--- src/rtl/uart_transmitter_if.sv ---
// Producer-side bundle for uart_transmitter; brk exists only when UART_TX_BREAK_EN is defined.
interface uart_transmitter_if;
  logic [7:0] data;
  logic       send;
  logic       ready;
  logic       tx;
  logic       busy;
  logic       frame_done;
`ifdef UART_TX_BREAK_EN
  logic       brk;

  modport master (output data, send, brk, input ready, tx, busy, frame_done);
  modport slave  (input data, send, brk, output ready, tx, busy, frame_done);
`else
  modport master (output data, send, input ready, tx, busy, frame_done);
  modport slave  (input data, send, output ready, tx, busy, frame_done);
`endif
endinterface

--- src/rtl/uart_transmitter.sv ---
// UART TX (start, 8 data LSB first, even parity, stop), tx valid from the accept edge, one-byte hold gives gapless frames.
// ready = hold empty; UART_TX_BREAK_EN adds brk: break after the current frame, then one mark bit.
module uart_transmitter #(
  parameter int CLKS_PER_BIT = 1
) (
  input logic               clk,
  input logic               rst_n,
  uart_transmitter_if.slave u
);
  localparam int CW = (CLKS_PER_BIT > 1) ? $clog2(CLKS_PER_BIT) : 1;
  localparam logic [CW-1:0] BAUD_LAST = CW'(CLKS_PER_BIT - 1);

  typedef enum logic [2:0] {
    S_IDLE, S_START, S_DATA, S_PARITY, S_STOP
`ifdef UART_TX_BREAK_EN
    , S_BREAK, S_MARK
`endif
  } state_t;

  state_t          r_state, w_state_nxt;
  logic [CW-1:0]   r_baud, w_baud_nxt;
  logic [2:0]      r_bitcnt, w_bitcnt_nxt;
  logic [7:0]      r_shift, w_shift_nxt;
  logic            r_par, w_par_nxt;
  logic [7:0]      r_hold, w_hold_nxt;
  logic            r_hold_vld, w_hold_vld_nxt;
  logic            r_tx, w_tx_nxt;
  logic            r_busy, w_busy_nxt;
  logic            r_done, w_done_nxt;
  logic            w_bit_end, w_free, w_brk, w_ready, w_accept;

`ifdef UART_TX_BREAK_EN
  assign w_brk   = u.brk;
  assign w_ready = ~r_hold_vld && (r_state != S_BREAK);
`else
  assign w_brk   = 1'b0;
  assign w_ready = ~r_hold_vld;
`endif

  assign w_bit_end = (r_baud == BAUD_LAST);
  assign w_accept  = u.send && w_ready;

  always_comb begin
    w_state_nxt    = r_state;
    w_baud_nxt     = (r_state == S_IDLE || w_bit_end) ? '0 : r_baud + CW'(1);
    w_bitcnt_nxt   = r_bitcnt;
    w_shift_nxt    = r_shift;
    w_par_nxt      = r_par;
    w_hold_nxt     = r_hold;
    w_hold_vld_nxt = r_hold_vld;
    w_done_nxt     = 1'b0;
    w_free         = 1'b0;

    case (r_state)
      S_IDLE:   w_free = 1'b1;
      S_START:  if (w_bit_end) begin
                  w_state_nxt  = S_DATA;
                  w_bitcnt_nxt = 3'd0;
                end
      S_DATA:   if (w_bit_end) begin
                  w_shift_nxt  = r_shift >> 1;
                  w_bitcnt_nxt = r_bitcnt + 3'd1;
                  if (r_bitcnt == 3'd7) w_state_nxt = S_PARITY;
                end
      S_PARITY: if (w_bit_end) w_state_nxt = S_STOP;
      S_STOP:   if (w_bit_end) begin
                  w_done_nxt = 1'b1;
                  w_free     = 1'b1;
                end
`ifdef UART_TX_BREAK_EN
      S_BREAK:  begin
                  w_baud_nxt = '0;
                  if (!w_brk) w_state_nxt = S_MARK;
                end
      S_MARK:   if (w_bit_end) w_free = 1'b1;
`endif
      default:  w_state_nxt = S_IDLE;
    endcase

    // A free slot starts the next frame immediately: held byte first, else a byte arriving this cycle.
    if (w_free) begin
      if (w_brk) begin
`ifdef UART_TX_BREAK_EN
        w_state_nxt = S_BREAK;
`endif
      end else if (r_hold_vld) begin
        w_state_nxt    = S_START;
        w_shift_nxt    = r_hold;
        w_par_nxt      = ^r_hold;
        w_hold_vld_nxt = 1'b0;
      end else if (w_accept) begin
        w_state_nxt = S_START;
        w_shift_nxt = u.data;
        w_par_nxt   = ^u.data;
      end else begin
        w_state_nxt = S_IDLE;
      end
    end

    if (w_accept && !(w_free && !w_brk && !r_hold_vld)) begin
      w_hold_nxt     = u.data;
      w_hold_vld_nxt = 1'b1;
    end

    case (w_state_nxt)
      S_START:  w_tx_nxt = 1'b0;
      S_DATA:   w_tx_nxt = w_shift_nxt[0];
      S_PARITY: w_tx_nxt = w_par_nxt;
`ifdef UART_TX_BREAK_EN
      S_BREAK:  w_tx_nxt = 1'b0;
`endif
      default:  w_tx_nxt = 1'b1;
    endcase
    w_busy_nxt = (w_state_nxt != S_IDLE);
  end

  always_ff @(posedge clk) begin
    if (!rst_n) begin
      r_state    <= S_IDLE;
      r_baud     <= '0;
      r_bitcnt   <= 3'd0;
      r_shift    <= 8'd0;
      r_par      <= 1'b0;
      r_hold     <= 8'd0;
      r_hold_vld <= 1'b0;
      r_tx       <= 1'b1;
      r_busy     <= 1'b0;
      r_done     <= 1'b0;
    end else begin
      r_state    <= w_state_nxt;
      r_baud     <= w_baud_nxt;
      r_bitcnt   <= w_bitcnt_nxt;
      r_shift    <= w_shift_nxt;
      r_par      <= w_par_nxt;
      r_hold     <= w_hold_nxt;
      r_hold_vld <= w_hold_vld_nxt;
      r_tx       <= w_tx_nxt;
      r_busy     <= w_busy_nxt;
      r_done     <= w_done_nxt;
    end
  end

  assign u.ready      = w_ready;
  assign u.tx         = r_tx;
  assign u.busy       = r_busy;
  assign u.frame_done = r_done;
endmodule

--- src/flat_wrapper.sv ---
// flat-port wrapper written by rule: the top's interface ports become plain ports
module uart_transmitter_flat 
#(
  parameter int CLKS_PER_BIT = 1
)
  (clk, rst_n, u_data, u_send, u_ready, u_tx, u_busy, u_frame_done);
  uart_transmitter_if u_i ();
  input logic clk;
  input logic rst_n;
  input wire logic [$bits(u_i.data)-1:0] u_data;
  input wire logic [$bits(u_i.send)-1:0] u_send;
  output wire logic [$bits(u_i.ready)-1:0] u_ready;
  output wire logic [$bits(u_i.tx)-1:0] u_tx;
  output wire logic [$bits(u_i.busy)-1:0] u_busy;
  output wire logic [$bits(u_i.frame_done)-1:0] u_frame_done;
  assign u_i.data = u_data;
  assign u_i.send = u_send;
  assign u_ready = u_i.ready;
  assign u_tx = u_i.tx;
  assign u_busy = u_i.busy;
  assign u_frame_done = u_i.frame_done;
  uart_transmitter #(.CLKS_PER_BIT(CLKS_PER_BIT)) u_core (.clk(clk), .rst_n(rst_n), .u(u_i));
endmodule
--- config.mk ---
export PLATFORM = ihp-sg13g2
export DESIGN_NAME = uart_transmitter_flat
export DESIGN_NICKNAME = d
export VERILOG_FILES = /design/src/rtl/uart_transmitter_if.sv /design/src/rtl/uart_transmitter.sv /design/src/flat_wrapper.sv
export SDC_FILE = /design/constraint.sdc
export NUM_CORES = 1
export LEC_CHECK = 0
export BUFFER_PORTS_ARGS = -buffer_cell sg13g2_buf_1
export CAP_MARGIN = 0
export CELL_PAD_IN_SITES_DETAIL_PLACEMENT = 1
export CELL_PAD_IN_SITES_GLOBAL_PLACEMENT = 2
export CORE_AREA = 18 18 110 113
export CTS_CLUSTER_DIAMETER = 80
export CTS_CLUSTER_SIZE = 4
export DETAILED_ROUTE_END_ITERATION = 8
export DIE_AREA = 0 0 128 131
export PLACE_DENSITY = 0.75
export SYNTH_ARGS = -nofsm -noshare
export SYNTH_HDL_FRONTEND = slang
export SYNTH_SLANG_ARGS = --single-unit
--- constraint.sdc ---
create_clock -name clk -period 1 [get_ports clk]
set_input_delay 0.05 -clock clk [delete_from_list [all_inputs] [get_ports clk]]
set_output_delay 0.05 -clock clk [all_outputs]
set_load 0.05 [all_outputs]
# --- Word level (Yosys, flattened, before mapping) ---
# Cells that the tools add are included.
totals:
  romBits: 0
  in_bits: 11
  ram_bits: 0
  out_inout_bits: 4
  register_bits: 28
  wordCells: 65
  latch_bits: 0
  memories: 0
op_classes:
  div: 0
  mul: 0
  n_shift: 0
  bitwise: 3
  n_addsub: 2
  eq_ne: 10
  n_reduce_logical: 16
  order_cmp: 0
  n_mux: 24
ops:
  columns: ["operator", "count"]
  rows:
  - ["$mux W8", 5]
  - ["$mux W3", 8]
  - ["$reduce_xor A8 Y1", 2]
  - ["$eq A3 B2 Y1 const B", 4]
  - ["$pmux W3 S4", 1]
  - ["$mux W1", 7]
  - ["$eq A3 B1 Y1 const B", 2]
  - ["$eq A3 B3 Y1 const B", 2]
  - ["$pmux W3 S2", 1]
  - ["$ne A2 B2 Y1 const B", 2]
  - ["$reduce_bool A2 Y1", 2]
  - ["$reduce_or A2 Y1", 2]
  - ["$add A3 B1 Y3 const B", 1]
  - ["$logic_and A1 B1 Y1", 3]
  - ["$logic_not A3 Y1", 1]
  - ["$not A1 Y1", 3]
  - ["$pmux W1 S3", 1]
  - ["$reduce_and A3 Y1", 1]
  - ["$reduce_bool A3 Y1", 1]
  - ["$logic_not A1 Y1", 2]
  - ["$pmux W1 S2", 1]
  - ["$reduce_and A2 Y1", 1]
  - ["$add A1 B1 Y1 const B", 1]
  - ["$logic_or A1 B1 Y1", 1]

# --- Depth between registers and ports, before layout ---
# Gate-level depths: netlist of the first run.
depth:
  word_depth: 7
  ltp_mapped: 7
  ltp_nobuf: 6

# --- Worst setup path after synthesis of the first run ---
# No wires, ideal clock.
synth_timing:
  path_kind: "register to register"
  start: "reg u_core.r_state[1]"
  end: "reg u_core.r_tx, in the netlist u_core.u.tx"
  t_arrival_ps: 843
  n_path_buf: 1
  t_required_ps: 882
  synth_period_minus_slack_ps: 962
  stages_incl_launch_ff: 8
  setup_time_ps: 118
  setup_slack_ps: 38
  cell_sequence: "dfrbpq_1 -> buf_8 -> or2_1 -> a21oi_2 -> nor2b_2 -> o21ai_1 -> a21o_1 -> nand3_1"
synth_via:
  elab_chain_cells: 6
  elab_cells_between_ends: 22
  cone_classes: "eq/ne: 7; mux: 13; reduce/logical: 2"
synth_lines:
  columns: ["item", "line_no", "source"]
  rows:
  - ["start, declared", "uart_transmitter.sv:20", "state_t r_state, w_state_nxt;"]
  - ["start signal, assigned", "uart_transmitter.sv:130", "r_state <= w_state_nxt;"]
  - ["$eq A3 B3 Y1 (tied with other cells)", "uart_transmitter.sv:54", "case (r_state)"]
  - ["$reduce_or A2 Y1 (no line) (tied with other cells)", null, null]
  - ["$pmux W3 S4 / $mux W8 (equally long branches)", "uart_transmitter.sv:54, uart_transmitter.sv:91", null]
  - ["$mux W3 / $mux W8 (equally long branches)", "uart_transmitter.sv:81, uart_transmitter.sv:86", null]
  - ["$eq A3 B2 Y1 (tied with other cells)", "uart_transmitter.sv:105", "case (w_state_nxt)"]
  - ["$pmux W1 S3 *", "uart_transmitter.sv:105", null]
  - ["end signal, assigned", "uart_transmitter.sv:137", "r_tx <= w_tx_nxt;"]
  - ["end, declared", "uart_transmitter.sv:27", "logic r_tx, w_tx_nxt;"]
# Every way passes the cells marked *; elsewhere a longest branch is shown, timed or not.
# A chain may end at the register's enable or synchronous reset.

# --- Final worst setup path of the first run ---
layout_timing:
  start: "reg u_core.r_state[1]"
  end: "reg u_core.r_hold[1]"
layout_via:
  elab_chain_cells: 5
  elab_cells_between_ends: 6
  cone_classes: "eq/ne: 1; mux: 1; reduce/logical: 4"
layout_lines:
  columns: ["item", "line_no", "source"]
  rows:
  - ["$eq A3 B3 Y1 / $logic_not A3 Y1 (equally long branches)", "uart_transmitter.sv:54", null]
  - ["$pmux W1 S2 *", "uart_transmitter.sv:54", null]
  - ["$logic_and A1 B1 Y1 *", "uart_transmitter.sv:100", "if (w_accept && !(w_free && !w_brk && !r_hold_vld)) begin"]
  - ["$logic_not A1 Y1 *", "uart_transmitter.sv:100", null]
  - ["$logic_and A1 B1 Y1 *", "uart_transmitter.sv:100", null]
  - ["end signal, assigned", "uart_transmitter.sv:135", "r_hold <= w_hold_nxt;"]
  - ["end, declared", "uart_transmitter.sv:25", "logic [7:0] r_hold, w_hold_nxt;"]
# Marked as above.

==> flow_summary.yaml, run 1 <==
cts:
  clock_latency_ns: 0.20
  cts_inserted_buffers: 5
  clk_path_buf_depth: 2
  cts_hold_buf: 0
  cts.htree.levels: 2
  clock-sinks: 28
  cts_tree: "built"
  ctsRootBufferMaster: "buf_4"
  path_clk_slew_ns: 0.05
synthesis:
  yosysTopAreaCellShare_pct: 46.9
  synth_area_leaders: "dfrbpq_1 47%, nand2_1 6.7%, xnor2_1 6.5%"
  yosysTopAreaCell: "dfrbpq_1"
  yosysSeqAreaShare_pct: 46.9
  ys_ff_latch: 28
  synth_common_cells: "28 x dfrbpq_1, 27 x nand2_1, 17 x nor2_1, 13 x o21ai_1, 13 x xnor2_1"
  syn_inst: 182
  synthFlopType: "dfrbpq_1"
  synth_cell_types: 32
  ys.warnings.count: 1
  yosysMostFrequentCell: "dfrbpq_1"
  syn_area_mm2: 0.00292
  syn_avg_cell_area_um2: 16.1
sta:
  slew_viol_final: 0
  drv_fanout: 0
  fin_crit_ns: 0.976
  hold_ws_ns: 0.0481
  grt_setup_unrepaired: "true"
  hold_violations: 0
  finClkSkew_ns: 0.00652
  finalCritPeriodShare_pct: 97.6
  tns_ns: 0
  slew_headroom_pct: 91.2
  tightest_slew_ns: 0.220
  setup_violations: 0
  max_freq_mhz: 1020
final_layout:
  nets: 267
  syn_to_final_growth_pct: 22.2
  n_antenna_cell: 0
  drive_gt1_share_pct: 15.4
  finalNonFillerCells: 254
place:
  hpwl_um: 4290
  gp_congestion: 0.463
  numPortBuffers: 14
  place_inst: 242
floorplanning:
  initial_utilization_pct: 35.1
  die_x_um: 128
  io_pins: 15
  floorplan.die.height_um: 131
  num_tap_cells: 0
  rows: 24
  die-area_mm2: 0.0168
  fp.coreArea_mm2: 0.00832
drt:
  drtAntennaViolNets: 0
  initialDrtViolationCount: 62
  via_per_inst: 5.27
  via_count: 1338
  drc: 0
  firstDrtPassIters: 4
  routed_wirelength_um: 5310
  post_drt_wl_per_cell_um: 20.9
setup_path:
  critPathArrivalTime_ns: 1.06
  crit_type: "reg -> reg"
  critPathCaptureType: "flop"
  r2r-start: "u_core.r_state[1]"
  path_max_fanout: 8
  regToRegSetupSlack_ns: 0.02
  cp-start-kind: "flop"
  r2r_cells: 7
  worstPathRequired_ns: 1.08
  r2r-end: "u_core.r_hold[1]"
worst_hold_path:
  whs_path_depth: 3
  hp-start: "u_data[5]"
  hold_class: "in -> reg"
  hold_end: "u_core.r_hold[5]"
power_and_ir_drop:
  vdd_drop_max_uv: 3330
  leakage_nw: 283
  totalPowerFinal_mw: 2.50
  power_density_mw_per_mm2: 701
global_route:
  grt_pass1_vias: 1464
  track_usage_pct: 4.48
  overflow: 0
  antenna_found_initial: 0
  grt_first_pass_wirelength_um: 8600
  grt_max_degree: 9
status:
  status: "finished, final reports clean"
job:
  max_cap_viol_count: 0
[metrics by stage]
| stage | utilization [%] | setup slack (ns) | area, um^2 |
|---|---|---|---|
| after global placement | 40.3 | 0.0351 | 3350 |
| after global routing | 43.0 | -0.0600 | 3570 |
| after CTS | 41.2 | 0.00297 | 3430 |
| after floorplan | - | 0.0384 | 3120 |
| after detailed placement | 40.3 | 0.00928 | 3350 |
| final | 43.0 | 0.0238 | 3570 |
[cell families (layout without fill, tap and decap cells)]
kind of cell	count (synthesis)	in the layout	share of synthesized area, %
multiplexers	6	6	3.72
flip-flops	28	28	46.9
AO/OA/AOI/OAI	37	37	12.8
buffers and inverters	14	59	4.78
other	2	29	0.497
AND/OR/NAND/NOR	78	78	22.8
XOR/XNOR	17	17	8.44
[registers in the layout, indices dropped and copies added, names as in the netlist]
signal,count
u_core.u.tx,1
u_core.r_hold_vld,1
u_core.r_baud,1
u_core.r_shift,8
u_core.r_hold,8
u_core.r_par,1
u_core.r_state,3
u_core.u.busy,1
u_core.r_bitcnt,3
u_core.u.frame_done,1
[routing by layer]
metal	wire, um	track usage [%]
Metal2	2970	11.2
Metal3	2300	7.09
Metal4	39	0
Metal5	0	0
[worst max path at each step]
stage,cells after the start,start,to
after floorplan,7,u_core.r_state[1],u_core.u.tx
after global placement,6,u_core.r_hold[5],u_core.u.tx
after detailed placement,7,u_core.r_state[0],u_core.r_hold[2]
after CTS,6,u_core.r_hold[6],u_core.u.tx
after global routing,6,u_core.r_hold[2],u_core.u.tx
final,7,u_core.r_state[1],u_core.r_hold[1]
[where the power goes]
group          internal (mW)  switching (mW)
Clock                  0.186           0.240
Combinational          0.203           0.231
Sequential              1.61          0.0312
Total                   2.00           0.502
[worst max-delay path, cell delays in order (launching register included)]
cell and delay, ns:
dfrbpq_2 0.21, or2_1 0.09, a21oi_2 0.04, buf_8 0.09, nor3_2 0.17, buf_8 0.13, nand2b_1 0.07, a21oi_1 0.06
[cell usage in the layout (no fill, tap or decap), drive strengths merged, types with 3 or more instances in the layout]
master,instances
nand3,5
and2,5
a22oi,7
nor2,17
nand2,29
xor2,4
xnor2,13
dfrbpq,28
nor3,3
tiehi,28
nor2b,3
o21ai,13
nand2b,9
mux2,6
buf,53
a21oi,13
inv,6
a21o,3
[final cells by class]
class	count	area, um^2
Fill cell	619	4740
Clock buffer	5	72.6
Inverter	6	32.7
Tie cell	29	210
Multi-Input combinational cell	138	1450
Timing Repair Buffer	48	423
Sequential cell	28	1390
[timing repair]
action | 4_1_cts | 5_1_grt
resized for setup | 1 | 23
pin swaps | 0 | 13
setup buffers | 0 | 7
setup endpoints to repair | 3 | 21
Note: power is estimated with default switching activity, not from simulation.
==> run 2: changes to the inputs <==
==> config.mk (replaced) <==
export PLATFORM = ihp-sg13g2
export DESIGN_NAME = uart_transmitter_flat
export DESIGN_NICKNAME = d
export VERILOG_FILES = /design/src/rtl/uart_transmitter_if.sv /design/src/rtl/uart_transmitter.sv /design/src/flat_wrapper.sv
export SDC_FILE = /design/constraint.sdc
export NUM_CORES = 1
export LEC_CHECK = 0
export CAP_MARGIN = 20
export CELL_PAD_IN_SITES_DETAIL_PLACEMENT = 1
export CELL_PAD_IN_SITES_GLOBAL_PLACEMENT = 2
export CORE_AREA = 18 18 107 110
export CTS_BUF_LIST = sg13g2_buf_4 sg13g2_buf_8
export CTS_CLUSTER_DIAMETER = 80
export CTS_CLUSTER_SIZE = 4
export DETAILED_ROUTE_END_ITERATION = 8
export DIE_AREA = 0 0 125 128
export DONT_BUFFER_PORTS = 1
export PLACE_DENSITY = 0.76
export SYNTH_ARGS = -nofsm -noshare
export SYNTH_HDL_FRONTEND = slang
export SYNTH_SLANG_ARGS = --single-unit
==> flow_summary.yaml, run 2 (synthesis results as in run 1) <==
status:
  status: "finished with violations"
  failed_checks: "hold timing"
power_and_ir_drop:
  totalPowerFinal_mw: 2.50
  clkPwrFrac_pct: 16.9
  power_frac_seq_pct: 66.5
  switching_share_pct: 19.6
  power_density_mw_per_mm2: 701
  p_int_mw: 2.01
  leakage_nw: 273
  p_sw_mw: 0.492
  vdd_drop_max_uv: 5330
  p_comb_share_pct: 16.6
drt:
  post_drt_wl_per_cell_um: 22.4
  routed_wirelength_um: 5350
  drc: 0
  via_count: 1304
  drtAntennaViolNets: 0
  wl_metal3_um: 2220
  firstDrtPassIters: 4
  initialDrtViolationCount: 73
  wl_metal2_um: 3070
  routed.top_layer: "Metal4"
  metal4_length_um: 65
  via_per_inst: 5.46
final_layout:
  multi_input_area_mm2: 0.00146
  reg_top3: "u_core.r_hold x8, u_core.r_shift x8"
  register_area_mm2: 0.00139
  fill_cells: 567
  layout_commonest_cell: "tiehi"
  nets: 252
  drive_gt1_share_pct: 20.1
  mostFrequentLayoutCells: "28 x tiehi, 20 x nand2_1, 16 x nor2_1, 16 x buf_1, 16 x dfrbpq_1"
  syn_to_final_growth_pct: 22.2
  n_antenna_cell: 0
setup_path:
  worstPathRequired_ns: 1.06
  r2r-start: "u_core.r_state[0]"
  path_max_fanout: 6
  critPathArrivalTime_ns: 1.04
  crit_type: "reg -> reg"
  regToRegSetupSlack_ns: 0.02
  r2r_cells: 6
  r2r-end: "u_core.r_shift[7]"
  cp-start-kind: "flop"
  critPathCaptureType: "flop"
floorplanning:
  io_pins: 15
  floorplan.die.height_um: 128
  rows: 24
  initial_utilization_pct: 36.5
  die_x_um: 125
  num_tap_cells: 0
  fp.coreArea_mm2: 0.00801
  die-area_mm2: 0.0160
global_route:
  overflow: 0
  track_usage_pct: 4.81
  grt_first_pass_wirelength_um: 8480
  antenna_found_initial: 0
  grt_pass1_vias: 1397
  grt_max_degree: 12
job:
  max_cap_viol_count: 0
sta:
  tns_ns: 0
  grt_setup_unrepaired: "true"
  hold_ws_ns: -0.0680
  slew_headroom_pct: 91.1
  drv_fanout: 0
  hold_violations: 5
  finClkSkew_ns: 0.00796
  fin_crit_ns: 0.977
  tightest_slew_ns: 0.223
  max_freq_mhz: 1020
  finalCritPeriodShare_pct: 97.7
  slew_viol_final: 0
  setup_violations: 0
cts:
  clk_path_buf_depth: 2
  clock-sinks: 28
  cts.htree.levels: 2
  cts_inserted_buffers: 5
  path_clk_slew_ns: 0.05
  ctsRootBufferMaster: "buf_4"
  clock_latency_ns: 0.20
  cts_tree: "built"
  cts_hold_buf: 8
worst_hold_path:
  hold_end: "u_core.u.busy"
  hold_class: "in -> reg"
  whs_path_depth: 1
  hp-start: "rst_n"
place:
  hpwl_um: 4090
  gp_congestion: 0.467
  numPortBuffers: 0
## run 2: power groups by stage
stage	registers, mW	logic (mW)	clock network, mW
after global placement	1.68	0.344	0
final	1.66	0.415	0.424
after global routing	1.67	0.461	0.478
after detailed placement	1.68	0.350	0
after floorplan	1.67	0.278	0
after CTS	1.66	0.377	0.441
## run 2: worst max-delay path, cell delays in order (launching register included)
cell and delay [ns]:
dfrbpq_2 0.21, or2_1 0.12, a21oi_2 0.10, buf_8 0.11, nand2b_2 0.08, buf_2 0.10
a221oi_1 0.12
## run 2: worst max-delay path by stage
stage          slack (ns)  depth (start not counted)              start                end
5_1_grt             -0.05                          6   u_core.r_hold[1]        u_core.u.tx
2_1_floorplan        0.04                          7  u_core.r_state[1]        u_core.u.tx
3_3_place_gp         0.03                          6   u_core.r_hold[5]        u_core.u.tx
6_report             0.02                          6  u_core.r_state[0]  u_core.r_shift[7]
4_1_cts            0.0006                          6   u_core.r_hold[6]        u_core.u.tx
3_5_place_dp       -0.005                          6  u_core.r_state[1]        u_core.u.tx
## run 2: final cells by class
| type | instances | share of cell area (%) |
|---|---|---|
| multi-input cells | 138 | 40.9 |
| flip-flops and latches | 28 | 39.0 |
| inverters | 6 | 0.915 |
| repair buffers | 33 | 11.2 |
| clock buffers | 5 | 2.03 |
| tie cells | 29 | 5.89 |
## run 2: repair_timing
| item | 4_1_cts | 5_1_grt |
|---|---|---|
| pin swaps | 2 | 19 |
| endpoints found under the hold margin | 13 | 5 |
| setup buffers | 1 | 2 |
| resized for setup | 5 | 29 |
| endpoints found under the setup margin | 9 | 22 |
## run 2: stage by stage
stage,instances,instance area [um^2],utilization [%],worst slack [ns],hold slack [ns]
CTS,237,3440,42.9,0.000564,-0.0753
detailed placement,223,3210,40.1,-0.00456,0.141
global route,239,3570,44.6,-0.0474,-0.0859
global placement,223,3210,40.1,0.0289,0.138
finish,239,3570,44.6,0.0234,-0.0680
floorplan,209,3120,-,0.0384,0.131
## run 2: layer usage
layer	global-route usage, %	vias up
Metal1	-	716
Metal2	13.0	575
Metal3	7.02	13
Metal4	0.122	0
Metal5	0	-
